### config.mk
export PLATFORM = asap7
export DESIGN_NAME = alu_arbiter
export DESIGN_NICKNAME = d
export VERILOG_FILES = /design/src/rtl/alu_arbiter.sv
export SDC_FILE = /design/constraint.sdc
export NUM_CORES = 1
export LEC_CHECK = 0
export ABC_AREA = 0
export ABC_CLOCK_PERIOD_IN_PS = 180
export BUFFER_PORTS_ARGS = -buffer_cell BUFx4_ASAP7_75t_R
export CAP_MARGIN = 15
export CORE_MARGIN = 1.5
export CORE_UTILIZATION = 44
export CORNER = BC
export DETAILED_ROUTE_END_ITERATION = 6
export PLACE_DENSITY_LB_ADDON = 0.12
export SYNTH_ARGS = -nofsm -noshare
export SYNTH_HDL_FRONTEND = slang
export SYNTH_SLANG_ARGS = --single-unit
### constraint.sdc
# times in ps, capacitances in fF
create_clock -name clk -period 180 [get_ports clk]
set_clock_uncertainty 5 [all_clocks]
set_input_delay 18 -clock clk [delete_from_list [all_inputs] [get_ports clk]]
set_output_delay 18 -clock clk [all_outputs]
set_load 2 [all_outputs]
### src/rtl/alu_arbiter.sv
// alu_arbiter: round-robin sharing of one combinational ALU between two requesters.
// One operation in flight; operands/opcode are registered onto the ALU inputs and
// held for MULT_LAT cycles on a multiply so the ALU path can be multicycle.
// Optional feature macro: ALU_ARB_STATS_EN adds saturating grant/overflow counters.
module alu_arbiter #(
  parameter int unsigned DATA_W   = 32,
  parameter int unsigned MULT_LAT = 3,
  // {funct,type} encoding of {`MULT,`R_TYPE}; must match the ALU's opcodes.vh
  parameter logic [6:0]  MULT_OP  = 7'h18
) (
  input  logic              clk,
  input  logic              rst,
  input  logic              req0_valid,
  output logic              req0_ready,
  input  logic [DATA_W-1:0] req0_a,
  input  logic [DATA_W-1:0] req0_b,
  input  logic [6:0]        req0_op,
  input  logic              req1_valid,
  output logic              req1_ready,
  input  logic [DATA_W-1:0] req1_a,
  input  logic [DATA_W-1:0] req1_b,
  input  logic [6:0]        req1_op,
  output logic [DATA_W-1:0] alu_a,
  output logic [DATA_W-1:0] alu_b,
  output logic [6:0]        alu_opcode,
  input  logic [DATA_W-1:0] alu_out,
  input  logic [3:0]        alu_cc,
  output logic              rsp_valid,
  input  logic              rsp_ready,
  output logic              rsp_id,
  output logic [DATA_W-1:0] rsp_out,
  output logic [3:0]        rsp_cc
`ifdef ALU_ARB_STATS_EN
  ,
  output logic [15:0]       stat_grant0,
  output logic [15:0]       stat_grant1,
  output logic [15:0]       stat_ovf
`endif
);

  localparam int unsigned OP_W   = 7;
  localparam int unsigned CC_W   = 4;
  localparam int unsigned CNT_W  = 4;
  localparam int unsigned STAT_W = 16;

  typedef enum logic [1:0] {
    IDLE = 2'd0,
    EXEC = 2'd1,
    RESP = 2'd2
  } state_t;

  state_t              state_q, state_d;
  logic                last_q, last_d;
  logic [CNT_W-1:0]    cnt_q, cnt_d;
  logic [DATA_W-1:0]   alu_a_q, alu_a_d;
  logic [DATA_W-1:0]   alu_b_q, alu_b_d;
  logic [OP_W-1:0]     alu_op_q, alu_op_d;
  logic                rsp_valid_q, rsp_valid_d;
  logic                rsp_id_q, rsp_id_d;
  logic [DATA_W-1:0]   rsp_out_q, rsp_out_d;
  logic [CC_W-1:0]     rsp_cc_q, rsp_cc_d;

  logic                grant0_c, grant1_c;
  logic                capture_c;
  logic [OP_W-1:0]     win_op_c;

  // Arbitration: only in IDLE and out of reset; ties go to the requester that did not win last
  always_comb begin
    grant0_c = 1'b0;
    grant1_c = 1'b0;
    if (!rst && state_q == IDLE) begin
      if (req0_valid && (!req1_valid || last_q)) begin
        grant0_c = 1'b1;
      end else if (req1_valid) begin
        grant1_c = 1'b1;
      end
    end
  end

  // Next-state and datapath update for the IDLE/EXEC/RESP sequence
  always_comb begin
    state_d     = state_q;
    last_d      = last_q;
    cnt_d       = cnt_q;
    alu_a_d     = alu_a_q;
    alu_b_d     = alu_b_q;
    alu_op_d    = alu_op_q;
    rsp_valid_d = rsp_valid_q;
    rsp_id_d    = rsp_id_q;
    rsp_out_d   = rsp_out_q;
    rsp_cc_d    = rsp_cc_q;
    capture_c   = 1'b0;
    win_op_c    = grant1_c ? req1_op : req0_op;
    case (state_q)
      IDLE: begin
        if (grant0_c || grant1_c) begin
          alu_a_d  = grant1_c ? req1_a : req0_a;
          alu_b_d  = grant1_c ? req1_b : req0_b;
          alu_op_d = win_op_c;
          rsp_id_d = grant1_c;
          last_d   = grant1_c;
          cnt_d    = (win_op_c == MULT_OP) ? CNT_W'(MULT_LAT - 1) : '0;
          state_d  = EXEC;
        end
      end
      EXEC: begin
        if (cnt_q != '0) begin
          cnt_d = cnt_q - CNT_W'(1);
        end else begin
          capture_c   = 1'b1;
          rsp_out_d   = alu_out;
          rsp_cc_d    = alu_cc;
          rsp_valid_d = 1'b1;
          state_d     = RESP;
        end
      end
      RESP: begin
        if (rsp_ready) begin
          rsp_valid_d = 1'b0;
          state_d     = IDLE;
        end
      end
      default: begin
        state_d = IDLE;
      end
    endcase
  end

  // State and datapath registers; reset drops any in-flight operation
  always_ff @(posedge clk) begin
    if (rst) begin
      state_q     <= IDLE;
      last_q      <= 1'b1;
      cnt_q       <= '0;
      alu_a_q     <= '0;
      alu_b_q     <= '0;
      alu_op_q    <= '0;
      rsp_valid_q <= 1'b0;
      rsp_id_q    <= 1'b0;
      rsp_out_q   <= '0;
      rsp_cc_q    <= '0;
    end else begin
      state_q     <= state_d;
      last_q      <= last_d;
      cnt_q       <= cnt_d;
      alu_a_q     <= alu_a_d;
      alu_b_q     <= alu_b_d;
      alu_op_q    <= alu_op_d;
      rsp_valid_q <= rsp_valid_d;
      rsp_id_q    <= rsp_id_d;
      rsp_out_q   <= rsp_out_d;
      rsp_cc_q    <= rsp_cc_d;
    end
  end

`ifdef ALU_ARB_STATS_EN
  logic [STAT_W-1:0] stat_g0_q, stat_g1_q, stat_ovf_q;

  // Saturating activity counters
  always_ff @(posedge clk) begin
    if (rst) begin
      stat_g0_q  <= '0;
      stat_g1_q  <= '0;
      stat_ovf_q <= '0;
    end else begin
      if (grant0_c && stat_g0_q != '1) stat_g0_q <= stat_g0_q + STAT_W'(1);
      if (grant1_c && stat_g1_q != '1) stat_g1_q <= stat_g1_q + STAT_W'(1);
      if (capture_c && (alu_cc[1] || alu_cc[2]) && stat_ovf_q != '1)
        stat_ovf_q <= stat_ovf_q + STAT_W'(1);
    end
  end

  assign stat_grant0 = stat_g0_q;
  assign stat_grant1 = stat_g1_q;
  assign stat_ovf    = stat_ovf_q;
`endif

  assign req0_ready = grant0_c;
  assign req1_ready = grant1_c;
  assign alu_a      = alu_a_q;
  assign alu_b      = alu_b_q;
  assign alu_opcode = alu_op_q;
  assign rsp_valid  = rsp_valid_q;
  assign rsp_id     = rsp_id_q;
  assign rsp_out    = rsp_out_q;
  assign rsp_cc     = rsp_cc_q;

endmodule

### asap7_excerpts/config.mk
# Some lines of asap7/config.mk
# A value set with ?= is a default, which the design's own settings replace.
export DONT_USE_CELLS          = *x1p*_ASAP7* *xp*_ASAP7*
export DONT_USE_CELLS          += SDF* ICG*
export PLACE_DENSITY ?= 0.60
export MIN_ROUTING_LAYER       ?= M2
export MIN_CLK_ROUTING_LAYER   ?= M4
export MAX_ROUTING_LAYER       ?= M7
### asap7_excerpts/tech.lef
# Some lines of asap7/lef/asap7_tech_1x_201209.lef
LAYER M1
  TYPE ROUTING ;
  DIRECTION VERTICAL ;
  PITCH 0.036 ;
  WIDTH 0.018 ;
END M1
LAYER M2
  TYPE ROUTING ;
  DIRECTION HORIZONTAL ;
  WIDTH 0.018 ;
  PITCH 0.045 0.036 ;
END M2
LAYER M3
  TYPE ROUTING ;
  DIRECTION VERTICAL ;
  PITCH 0.036 ;
  WIDTH 0.018 ;
END M3
LAYER M4
  TYPE ROUTING ;
  DIRECTION HORIZONTAL ;
  PITCH 0.048 ;
  WIDTH 0.024 ;
END M4
LAYER M5
  TYPE ROUTING ;
  DIRECTION VERTICAL ;
  PITCH 0.048 ;
  WIDTH 0.024 ;
END M5
LAYER M6
  TYPE ROUTING ;
  DIRECTION HORIZONTAL ;
  PITCH 0.064 ;
  WIDTH 0.032 ;
END M6
LAYER M7
  TYPE ROUTING ;
  DIRECTION VERTICAL ;
  PITCH 0.064 ;
  WIDTH 0.032 ;
  TYPE ROUTING ;
  DIRECTION VERTICAL ;
END M7
# Some lines of asap7/lef/asap7sc7p5t_28_R_1x_220121a.lef
SITE asap7sc7p5t
  CLASS CORE ;
  SIZE 0.054 BY 0.270 ;
END asap7sc7p5t
### asap7_excerpts/setRC.tcl
# Some lines of asap7/setRC.tcl
# Resistance in kohm and capacitance in fF, per um of wire. Final timing uses extracted values instead.
set_layer_rc -layer M2 -resistance 4.62311E-02 -capacitance 1.84542E-01
set_layer_rc -layer M3 -resistance 3.63251E-02 -capacitance 1.53955E-01
set_layer_rc -layer M4 -resistance 2.03083E-02 -capacitance 1.89434E-01
set_layer_rc -layer M5 -resistance 1.93005E-02 -capacitance 1.71593E-01
set_layer_rc -layer M6 -resistance 1.18619E-02 -capacitance 1.76146E-01
set_layer_rc -layer M7 -resistance 1.25311E-02 -capacitance 1.47030E-01
set_wire_rc -signal -resistance 3.23151E-02 -capacitance 1.73323E-01
set_wire_rc -clock -resistance 5.13971E-02 -capacitance 1.44549E-01
### asap7_excerpts/cells.lib
/* Parts of the Liberty data used for synthesis and timing (excerpt, values as in the source).
   Cells: for some kinds of gate, the type with the most total area after synthesis of the first
   run. It also covers part of the worst setup path after synthesis of the first run. Some of that
   path's arcs have their delay table, with only the index points near the path's slews and loads.
   Where several tables fit an arc's edges, the slowest sets its delay; tables that set no delay on
   this path are left out. Units and nominal conditions, the same in each file, are given once.
   Other cells, attributes and tables are omitted. */
/* asap7/lib/NLDM/asap7sc7p5t_AO_RVT_FF_nldm_211120.lib.gz */
library (asap7sc7p5t_AO_RVT_FF_nldm_211120) {
  delay_model : table_lookup;
  capacitive_load_unit (1,ff);
  leakage_power_unit : "1pW";
  time_unit : "1ps";
  voltage_unit : "1V";
  nom_temperature : 0;
  nom_voltage : 0.77;
  operating_conditions (PVT_0P77V_0C) {
    process : 1;
    temperature : 0;
    voltage : 0.77;
  }
  lu_table_template (delay_template_7x7_x1) {
    variable_1 : input_net_transition;
    variable_2 : total_output_net_capacitance;
  }
  cell (AO222x2_ASAP7_75t_R) {
    area : 0.17496;
    leakage_power () {
      value : 140.366;
    }
    pin (Y) {
      direction : output;
      function : "(A1 * A2) + (B1 * B2) + (C1 * C2)";
      timing () {
        related_pin : "C2";
        timing_sense : positive_unate;
        timing_type : combinational;
        when : "(A1 * !A2 * B1 * !B2 * C1)";
        cell_fall (delay_template_7x7_x1) {
          index_1 ("10, 20, 40");
          index_2 ("1.44, 2.88");
          values ( \
            "30.2779, 33.4223", \
            "32.9546, 36.1021", \
            "39.0066, 42.1605" \
          );
        }
      }
    }
    pin (A1) {
      direction : input;
      capacitance : 0.612009;
    }
    pin (A2) {
      direction : input;
      capacitance : 0.577875;
    }
    pin (B1) {
      direction : input;
      capacitance : 0.608173;
    }
    pin (B2) {
      direction : input;
      capacitance : 0.561761;
    }
    pin (C1) {
      direction : input;
      capacitance : 0.652363;
    }
    pin (C2) {
      direction : input;
      capacitance : 0.609353;
    }
  }
}
/* asap7/lib/NLDM/asap7sc7p5t_INVBUF_RVT_FF_nldm_220122.lib.gz */
library (asap7sc7p5t_INVBUF_RVT_FF_nldm_211120) {
  lu_table_template (delay_template_7x7_x1) {
    variable_1 : input_net_transition;
    variable_2 : total_output_net_capacitance;
  }
  cell (BUFx2_ASAP7_75t_R) {
    area : 0.0729;
    pin (Y) {
      direction : output;
      function : "A";
      timing () {
        related_pin : "A";
        timing_sense : positive_unate;
        timing_type : combinational;
        cell_fall (delay_template_7x7_x1) {
          index_1 ("5, 10, 20");
          index_2 ("2.88, 5.76, 11.52");
          values ( \
            "15.6055, 19.421, 26.363", \
            "17.2451, 21.0313, 27.9712", \
            "20.3794, 24.1683, 31.066" \
          );
        }
      }
    }
    pin (A) {
      direction : input;
      capacitance : 0.577042;
    }
  }
  cell (INVx1_ASAP7_75t_R) {
    area : 0.04374;
    pin (Y) {
      direction : output;
      function : "!A";
      timing () {
        related_pin : "A";
        timing_sense : negative_unate;
        timing_type : combinational;
        cell_fall (delay_template_7x7_x1) {
          index_1 ("20, 40");
          index_2 ("1.44, 2.88, 5.76");
          values ( \
            "10.1602, 14.3589, 21.2492", \
            "13.0167, 18.6943, 27.2499" \
          );
        }
      }
    }
    pin (A) {
      direction : input;
      capacitance : 0.683716;
    }
  }
}
/* asap7/lib/NLDM/asap7sc7p5t_SIMPLE_RVT_FF_nldm_211120.lib.gz */
library (asap7sc7p5t_SIMPLE_RVT_FF_nldm_250407) {
  lu_table_template (delay_template_7x7) {
    variable_1 : input_net_transition;
    variable_2 : total_output_net_capacitance;
  }
  cell (AND2x2_ASAP7_75t_R) {
    area : 0.08748;
    pin (Y) {
      direction : output;
      function : "(A * B)";
      timing () {
        related_pin : "B";
        timing_sense : positive_unate;
        timing_type : combinational;
        cell_fall (delay_template_7x7) {
          index_1 ("5, 10");
          index_2 ("1.44, 2.88, 5.76");
          values ( \
            "13.9294, 16.1726, 19.993", \
            "15.5715, 17.8149, 21.6388" \
          );
        }
      }
    }
    pin (A) {
      direction : input;
      capacitance : 0.565527;
    }
    pin (B) {
      direction : input;
      capacitance : 0.577011;
    }
  }
  cell (AND2x4_ASAP7_75t_R) {
    area : 0.1458;
    cell_leakage_power : 182.783;
    leakage_power () {
      value : 182.783;
    }
    pin (Y) {
      direction : output;
      function : "(A * B)";
    }
    pin (A) {
      direction : input;
      capacitance : 1.12829;
    }
    pin (B) {
      direction : input;
      capacitance : 1.0873;
    }
  }
  cell (OR4x1_ASAP7_75t_R) {
    area : 0.10206;
    pin (Y) {
      direction : output;
      function : "(A) + (B) + (C) + (D)";
      timing () {
        related_pin : "B";
        timing_sense : positive_unate;
        timing_type : combinational;
        cell_fall (delay_template_7x7) {
          index_1 ("10, 20, 40, 80");
          index_2 ("0.72, 1.44, 2.88");
          values ( \
            "24.6858, 27.5613, 32.2623", \
            "26.8262, 29.6945, 34.3977", \
            "30.6761, 33.656, 38.4304", \
            "36.7553, 39.7957, 44.6894" \
          );
        }
      }
    }
    pin (A) {
      direction : input;
      capacitance : 0.65693;
    }
    pin (B) {
      direction : input;
      capacitance : 0.613645;
    }
    pin (C) {
      direction : input;
      capacitance : 0.612334;
    }
    pin (D) {
      direction : input;
      capacitance : 0.630443;
    }
  }
}
/* asap7/lib/NLDM/asap7sc7p5t_SEQ_RVT_FF_nldm_220123.lib */
library (asap7sc7p5t_SEQ_RVT_FF_nldm_220123) {
  lu_table_template (delay_template_7x7) {
    variable_1 : input_net_transition;
    variable_2 : total_output_net_capacitance;
  }
  cell (DFFHQNx1_ASAP7_75t_R) {
    area : 0.2916;
    leakage_power () {
      value : 150.698;
    }
    pin (QN) {
      direction : output;
      function : "IQN";
      timing () {
        related_pin : "CLK";
        timing_sense : non_unate;
        timing_type : rising_edge;
        cell_rise (delay_template_7x7) {
          index_1 ("5, 10");
          index_2 ("2.88, 5.76");
          values ( \
            "42.5329, 51.6495", \
            "44.0722, 53.2093" \
          );
        }
      }
    }
    pin (CLK) {
      direction : input;
      capacitance : 0.52201;
    }
    pin (D) {
      direction : input;
      capacitance : 0.62135;
    }
    ff (IQN,IQNN) {
      clocked_on : "CLK";
      next_state : "!D";
    }
  }
}
The excerpt's cells in the synthesized netlist of the first run
instances and area
  cell              count  area (um^2)
  DFFHQNx1          116    33.826
  AO222x2           64     11.197
  AND2x4            44     6.415
  INVx1             120    5.249
  BUFx2             37     2.697
  AND2x2            24     2.100
  OR4x1             2      0.204
  other types (24)  155    16.271
  total             562    77.959

Slew, load and delay along the worst setup path after synthesis of the first run
No wires, ideal clock.

start of the path
  path type = register -> register
  launch clock arrival = 0.0 ps

arcs
  cell      timing arc  transitions   input slew (ps)  output load (fF)  arc delay (ps)  arrival at the output (ps)
  DFFHQNx1  CLK -> QN   rise -> rise  0.0              3.59              43.2            43.2
  INVx1     A -> Y      rise -> fall  29.9             2.88              16.5            59.8
  OR4x1     B -> Y      fall -> fall  20.6             0.58              26.4            86.1
  BUFx2     A -> Y      fall -> fall  9.2              5.22              20.1            106.2
  BUFx2     A -> Y      fall -> fall  16.0             9.07              26.9            133.1
  AO222x2   C2 -> Y     fall -> fall  25.3             0.58              32.7            165.8
  AND2x2    B -> Y      fall -> fall  9.0              0.62              14.0            179.7

end of the path
  arrival time = 179.7 ps
  required time = 168.6 ps
  slack = -11.1 ps

==> results of run 1 <==
[kinds of logic after synthesis]
family,Yosys count
compound gates,164
buf+inv,172
flops,116
simple gates,110
[repair_timing]
item | 4_1_cts | 5_1_grt
hold buffers | 198 | 171
setup buffers | 11 | 11
resized for setup | 42 | 44
gates cloned | 10 | 8
endpoints found under the setup margin | 59 | 112
pin swaps | 25 | 29
endpoints found under the hold margin | 114 | 93
[flip-flops by register name, summed over array words and instances (netlist names)]
signal	flops
cnt_q	4
rsp_id	1
rsp_cc	4
state_q	2
rsp_valid	1
rsp_out	32
alu_a	32
alu_opcode	7
last_q	1
alu_b	32
[cell usage after synthesis]
cell      number
BUFx3          4
AOI21x1        3
AOI22x1        1
BUFx6f         7
INVx1        120
NAND2x1       14
INVx3          1
AND2x4        44
OAI22x1        1
NOR2x1         5
OR3x1          5
OR5x1          1
AOI211x1       1
DFFHQNx1     116
OA211x2       43
AO21x1        44
OAI21x1        1
AO222x2       64
AND5x1         1
NAND2x2        1
OA22x2         1
AND2x2        24
BUFx12f        2
AND3x4         1
OR4x1          2
INVx4          1
OR2x2          1
BUFx2         37
AND4x1         2
OA21x2         5
AND3x1         9
[tightest hold or removal path, stage by stage]
cell	delay, ps
BUFx2	11
BUFx4	17
BUFx2	13
OA211x2	21
[report_power, final]
group | switching [mW] | leakage (nW) | total [mW] | internal [mW]
logic | 0.587 | 80.9 | 1.51 | 0.922
registers | 0.0461 | 18.9 | 1.22 | 1.17
clock network | 0.431 | 5.42 | 1.29 | 0.859
[metal layers]
layer | share of wire | routed length (µm) | global-route usage
M2 | 0.30 | 988 | 0.222
M3 | 0.51 | 1720 | 0.238
M4 | 0.12 | 389 | 0.0536
M5 | 0.073 | 245 | 0.0583
M6 | 0 | 0 | 0
M7 | 0 | 0 | 0
[cell type report]
class                   count  share of cell area
well taps                  96              0.0187
clock inverters             3             0.00166
multi-input cells         275               0.233
repair buffers            733               0.446
flip-flops and latches    116               0.226
inverters                 122              0.0366
clock buffers              29              0.0374
[layout by cell type (no fill, tap or decap), types with 2 or more instances in the layout]
master	instances
BUFx2	370
BUFx6f	33
AND2x4	45
OA211x2	43
INVx3	5
BUFx12	5
BUFx4f	5
AND2x2	23
NOR2x1	5
OA21x2	5
AND4x1	2
AND3x1	8
AO21x1	44
BUFx10	16
OR3x1	4
AO222x2	64
AOI21x1	3
BUFx12f	9
NAND2x1	7
BUFx4	294
BUFx3	29
NAND2x2	8
INVx1	118
DFFHQNx1	116
AND3x4	2
OR4x2	2
[worst paths after layout]
check,start,to,slack [ps],cells after the start
hold / removal,alu_out[10],rsp_out[10]$_SDFFE_PP0P_,2,4
hold reg to reg,rsp_id$_SDFFE_PP0P_,rsp_id$_SDFFE_PP0P_,38,2
setup / recovery,last_q$_SDFFE_PP1P_,req1_ready,-17,5
setup reg to reg,state_q[0]$_SDFFE_PP0P_,rsp_cc[3]$_SDFFE_PP0P_,-15,9
==> results.toml, run 1 <==
[die]
fp.dieW_um = 16.3
die_h_um = 16.3
row_count = 48
initial_utilization = 0.453
io-pin-count = 294
dieArea_um2 = 266
core_region_area_um2 = 172

[sta]
worst_slew_pin_slew_ps = 120
finalHoldViolations = 0
hold_ws_ps = 2.50
setup-violations-final = 111
tns_ps = -1001
rsz0062_at_grt = "true"
period_needed_ps = 197
layout_setup_ws_ps = -16.6
fin_crit_sh = 1.09
slew_violations = 0
fmax_mhz = 5090
relSlewSlack = 0.625

[yosys]
synth-seq-area-share = 0.434
synth_area_um2 = 78.0
yosys_warnings = 1
avgSynthCellArea_um2 = 0.139
synth_top_area_frac = 0.434
yosys.area_share.simple = 0.160
synthAdderAreaFrac = 0
synth_comb_area_leader = "compound AO/OA/AOI/OAI gates"
netlist_instances = 562
synthXorXnorAreaFrac = 0
synth-seq-cells = 116
synth_cell_types = 31
synth_largest_area_cell = "DFFHQNx1"
syn_nets = 745
synth-compound-area-share = 0.278
synthTopCellsByArea = "DFFHQNx1 43%, AO222x2 14%, AND2x4 8.2%"

[cts]
tritoncts = "built"
clock_sinks = 116
cts_buffer_depth = 2
clk_pin_slew_worst_paths_ps = 11
insertion_delay_ps = 60
h-tree-depth = 4
clockRootBuffer = "BUFx4"
cts_buffers = 17

[layout]
register_area_um2 = 33.8
instances_no_fill = 1374
fill_cells = 575
final_util = 0.867
design_area_um2 = 149
multi_input_area_um2 = 34.9
nets = 1448
num_antenna_cells = 0
drive_above_1_share = 0.754
syn2layout_area_growth_pct = 91.6

[global_route]
gr-total-overflow = 0
grt_max_degree = 99
grt_pass1_wl_mm = 3.96
track_usage = 0.117
grt_pass1_vias = 7788

[placement]
dpl.cell_count = 933
io_buffers = 293
globalplace.congestion = 0.564
place_ws_ps = -7.60
place_area_um2 = 110
dpl.hpwl_mm = 1.79

[power_and_ir_drop]
ir_drop_mv = 9.97
power_density_mw_per_mm2 = 26900
power.leakage_nw = 105
p_total_mw = 4.02

[route]
via_per_inst = 6.71
ant_nets = 0
num_vias = 9221
dr.pass1.iters = 4
totalWireLength_mm = 3.35
dr.first_iter.drc_count = 204
wl_per_cell_um = 2.44
drc = 0

[worst_hold_path]
hold_class = "input port to flip-flop"

[setup_path]
endpoint_kind = "output port"
path_max_fanout = 4
crit_required_ps = 157
path_cells = "OA21x2 -> NAND2x2 -> INVx4 -> BUFx12f -> BUFx6f"
worstPathArrival_ps = 174
slowest_delay_ps = 44
cp-start-kind = "flip-flop"
slowest_stage = "DFFHQNx1"
path_class = "flip-flop to output port"
cp_num_buf_inv = 3
critPathTopFamily = "flip-flops"

[outcome]
violations = "setup timing"
status = "complete, but fails checks"

[job]
max_cap_viol_count = 0
(Power assumes the default switching activity.)
==> run 2: changes to the inputs <==
--- a/config.mk
+++ b/config.mk
@@ -9,7 +9,7 @@
 export ABC_CLOCK_PERIOD_IN_PS = 180
 export BUFFER_PORTS_ARGS = -buffer_cell BUFx4_ASAP7_75t_R
 export CAP_MARGIN = 15
-export CORE_MARGIN = 1.5
+export CORE_MARGIN = 3
 export CORE_UTILIZATION = 44
 export CORNER = BC
 export DETAILED_ROUTE_END_ITERATION = 6
==> run 2 against run 1 <==
The run ends with hold timing, setup timing unresolved; count of clock-buffer cells in the layout is 3 lower; clock power is 7% higher; non-clock buffer count is 7 lower; sequential power hardly changed; wire length is 11% higher; worst hold slack worse by 2.6 ps; critical endpoint is now req0_ready.
==> results.toml, run 2 (synthesis results as in run 1) <==
[cts]
clock_sinks = 116
clk_pin_slew_worst_paths_ps = 11
cts_buffer_depth = 2
cts_buffers = 17
h-tree-depth = 4
insertion_delay_ps = 61
tritoncts = "built"
clockRootBuffer = "BUFx4"

[global_route]
grt_pass1_vias = 7663
gr-total-overflow = 0
track_usage = 0.0960
grt_pass1_wl_mm = 4.39
grt_max_degree = 64

[sta]
rsz0062_at_grt = "true"
fin_crit_sh = 1.12
period_needed_ps = 202
relSlewSlack = 0.617
tns_ps = -865
worst_slew_pin_slew_ps = 123
slew_violations = 0
layout_setup_ws_ps = -21.6
fmax_mhz = 4960
finalHoldViolations = 2
hold_ws_ps = -0.134
setup-violations-final = 74

[layout]
instances_no_fill = 1366
final_util = 0.864
fill_cells = 585
syn2layout_area_growth_pct = 90.8
nets = 1440
final_common_cell = "BUFx2"
drive_above_1_share = 0.751
layout_common_cells = "367 x BUFx2, 295 x BUFx4, 119 x INVx1"
num_antenna_cells = 0

[outcome]
violations = "hold timing, setup timing"
status = "complete, but fails checks"

[placement]
io_buffers = 293
globalplace.congestion = 0.568
place_ws_ps = -2.59
dpl.hpwl_mm = 2.23
dpl.cell_count = 935

[route]
via_per_inst = 6.62
dr.first_iter.drc_count = 264
dr.pass1.iters = 4
drc = 0
num_vias = 9048
totalWireLength_mm = 3.71
ant_nets = 0
wl_per_cell_um = 2.72

[die]
fp.dieW_um = 19.3
dieArea_um2 = 373
io-pin-count = 294
row_count = 48
core_region_area_um2 = 172
die_h_um = 19.3
initial_utilization = 0.453

[setup_path]
worstSetupStartpoint = "state_q[1]$_SDFFE_PP0P_"
regToRegEndpoint = "alu_b[2]$_SDFFE_PP0P_"
cp-start-kind = "flip-flop"
crit_required_ps = 157
endpoint_kind = "output port"
path_max_fanout = 3
path_class = "flip-flop to output port"
r2r_start = "state_q[0]$_SDFFE_PP0P_"
r2r_cells = 8
crit_end = "req0_ready"
rrSetupSlack_ps = -21
worstPathArrival_ps = 179

[power_and_ir_drop]
ir_drop_mv = 11.2
p_total_mw = 4.07
power_density_mw_per_mm2 = 27400
power.leakage_nw = 104

[worst_hold_path]
hold_class = "input port to flip-flop"

[job]
max_cap_viol_count = 0
-- run 2: cell types whose count changed in the layout (fill, tap and decap cells not counted), moves of 2 or more --
cell,previous run,this run
BUFx6f,33,22
BUFx12f,9,11
BUFx2,370,367
BUFx3,29,31
BUFx12,5,3
BUFx24,1,3
-- run 2: worst min-delay path by stage --
| stage | slack, ps | startpoint | endpoint | cells after the start |
|---|---|---|---|---|
| global route | -0.3 | alu_out[13] | rsp_out[13]$_SDFFE_PP0P_ | 4 |
| detailed placement | 36 | cnt_q[3]$_SDFFE_PP0P_ | cnt_q[3]$_SDFFE_PP0P_ | 2 |
| global placement | 37 | rsp_id$_SDFFE_PP0P_ | rsp_id$_SDFFE_PP0P_ | 2 |
| finish | -0.1 | alu_out[17] | rsp_out[17]$_SDFFE_PP0P_ | 4 |
| CTS | -14 | req1_b[8] | alu_b[8]$_SDFFE_PP0P_ | 3 |
| floorplan | 21 | rsp_ready | state_q[1]$_SDFFE_PP0P_ | 2 |
-- run 2: worst max-delay path: stages, from the launching register on --
cell	delay, ps
DFFHQNx1	44
AND3x4	25
AND3x4	22
BUFx12f	13
BUFx6f	11
-- run 2: timing repair --
action / 4_1_cts / 5_1_grt
hold buffers: 197 / 168
gates resized for setup: 25 / 37
setup endpoints to repair: 19 / 111
cloned: 5 / 11
setup buffers: 9 / 11
pin swaps: 46 / 20
hold endpoints to repair: 112 / 98
-- run 2: routing by layer --
| layer | vias to the layer above | global-route usage | routed length, µm |
|---|---|---|---|
| M1 | 3347 | - | - |
| M2 | 4604 | 0.176 | 1040 |
| M3 | 862 | 0.173 | 1670 |
| M4 | 227 | 0.0629 | 604 |
| M5 | 4 | 0.0652 | 399 |
| M6 | 4 | 0 | 0 |
| M7 | - | 0 | 1 |
-- run 2: cell type report --
class | instances | area, µm² | share of cell area
Clock buffer | 26 | 5.69 | 0.0382
Clock inverter | 6 | 0.539 | 0.00363
Inverter | 122 | 5.44 | 0.0366
Multi-Input combinational cell | 274 | 34.7 | 0.233
Sequential cell | 116 | 33.8 | 0.227
Tap cell | 96 | 2.80 | 0.0188
Timing Repair Buffer | 726 | 65.7 | 0.442
-- run 2: where the power goes --
part | switching, mW | internal, mW | total [mW]
registers | 0.0461 | 1.17 | 1.22
logic | 0.579 | 0.897 | 1.48
clock network | 0.464 | 0.913 | 1.38
total | 1.09 | 2.98 | 4.07
-- run 2: metrics by stage --
step	instance area (µm²)	hold WS (ps)
after floorplan	78.2	20.7
after global routing	149	-0.332
after CTS	133	-13.8
final	149	-0.134
after global placement	110	37.1
after detailed placement	110	36.4
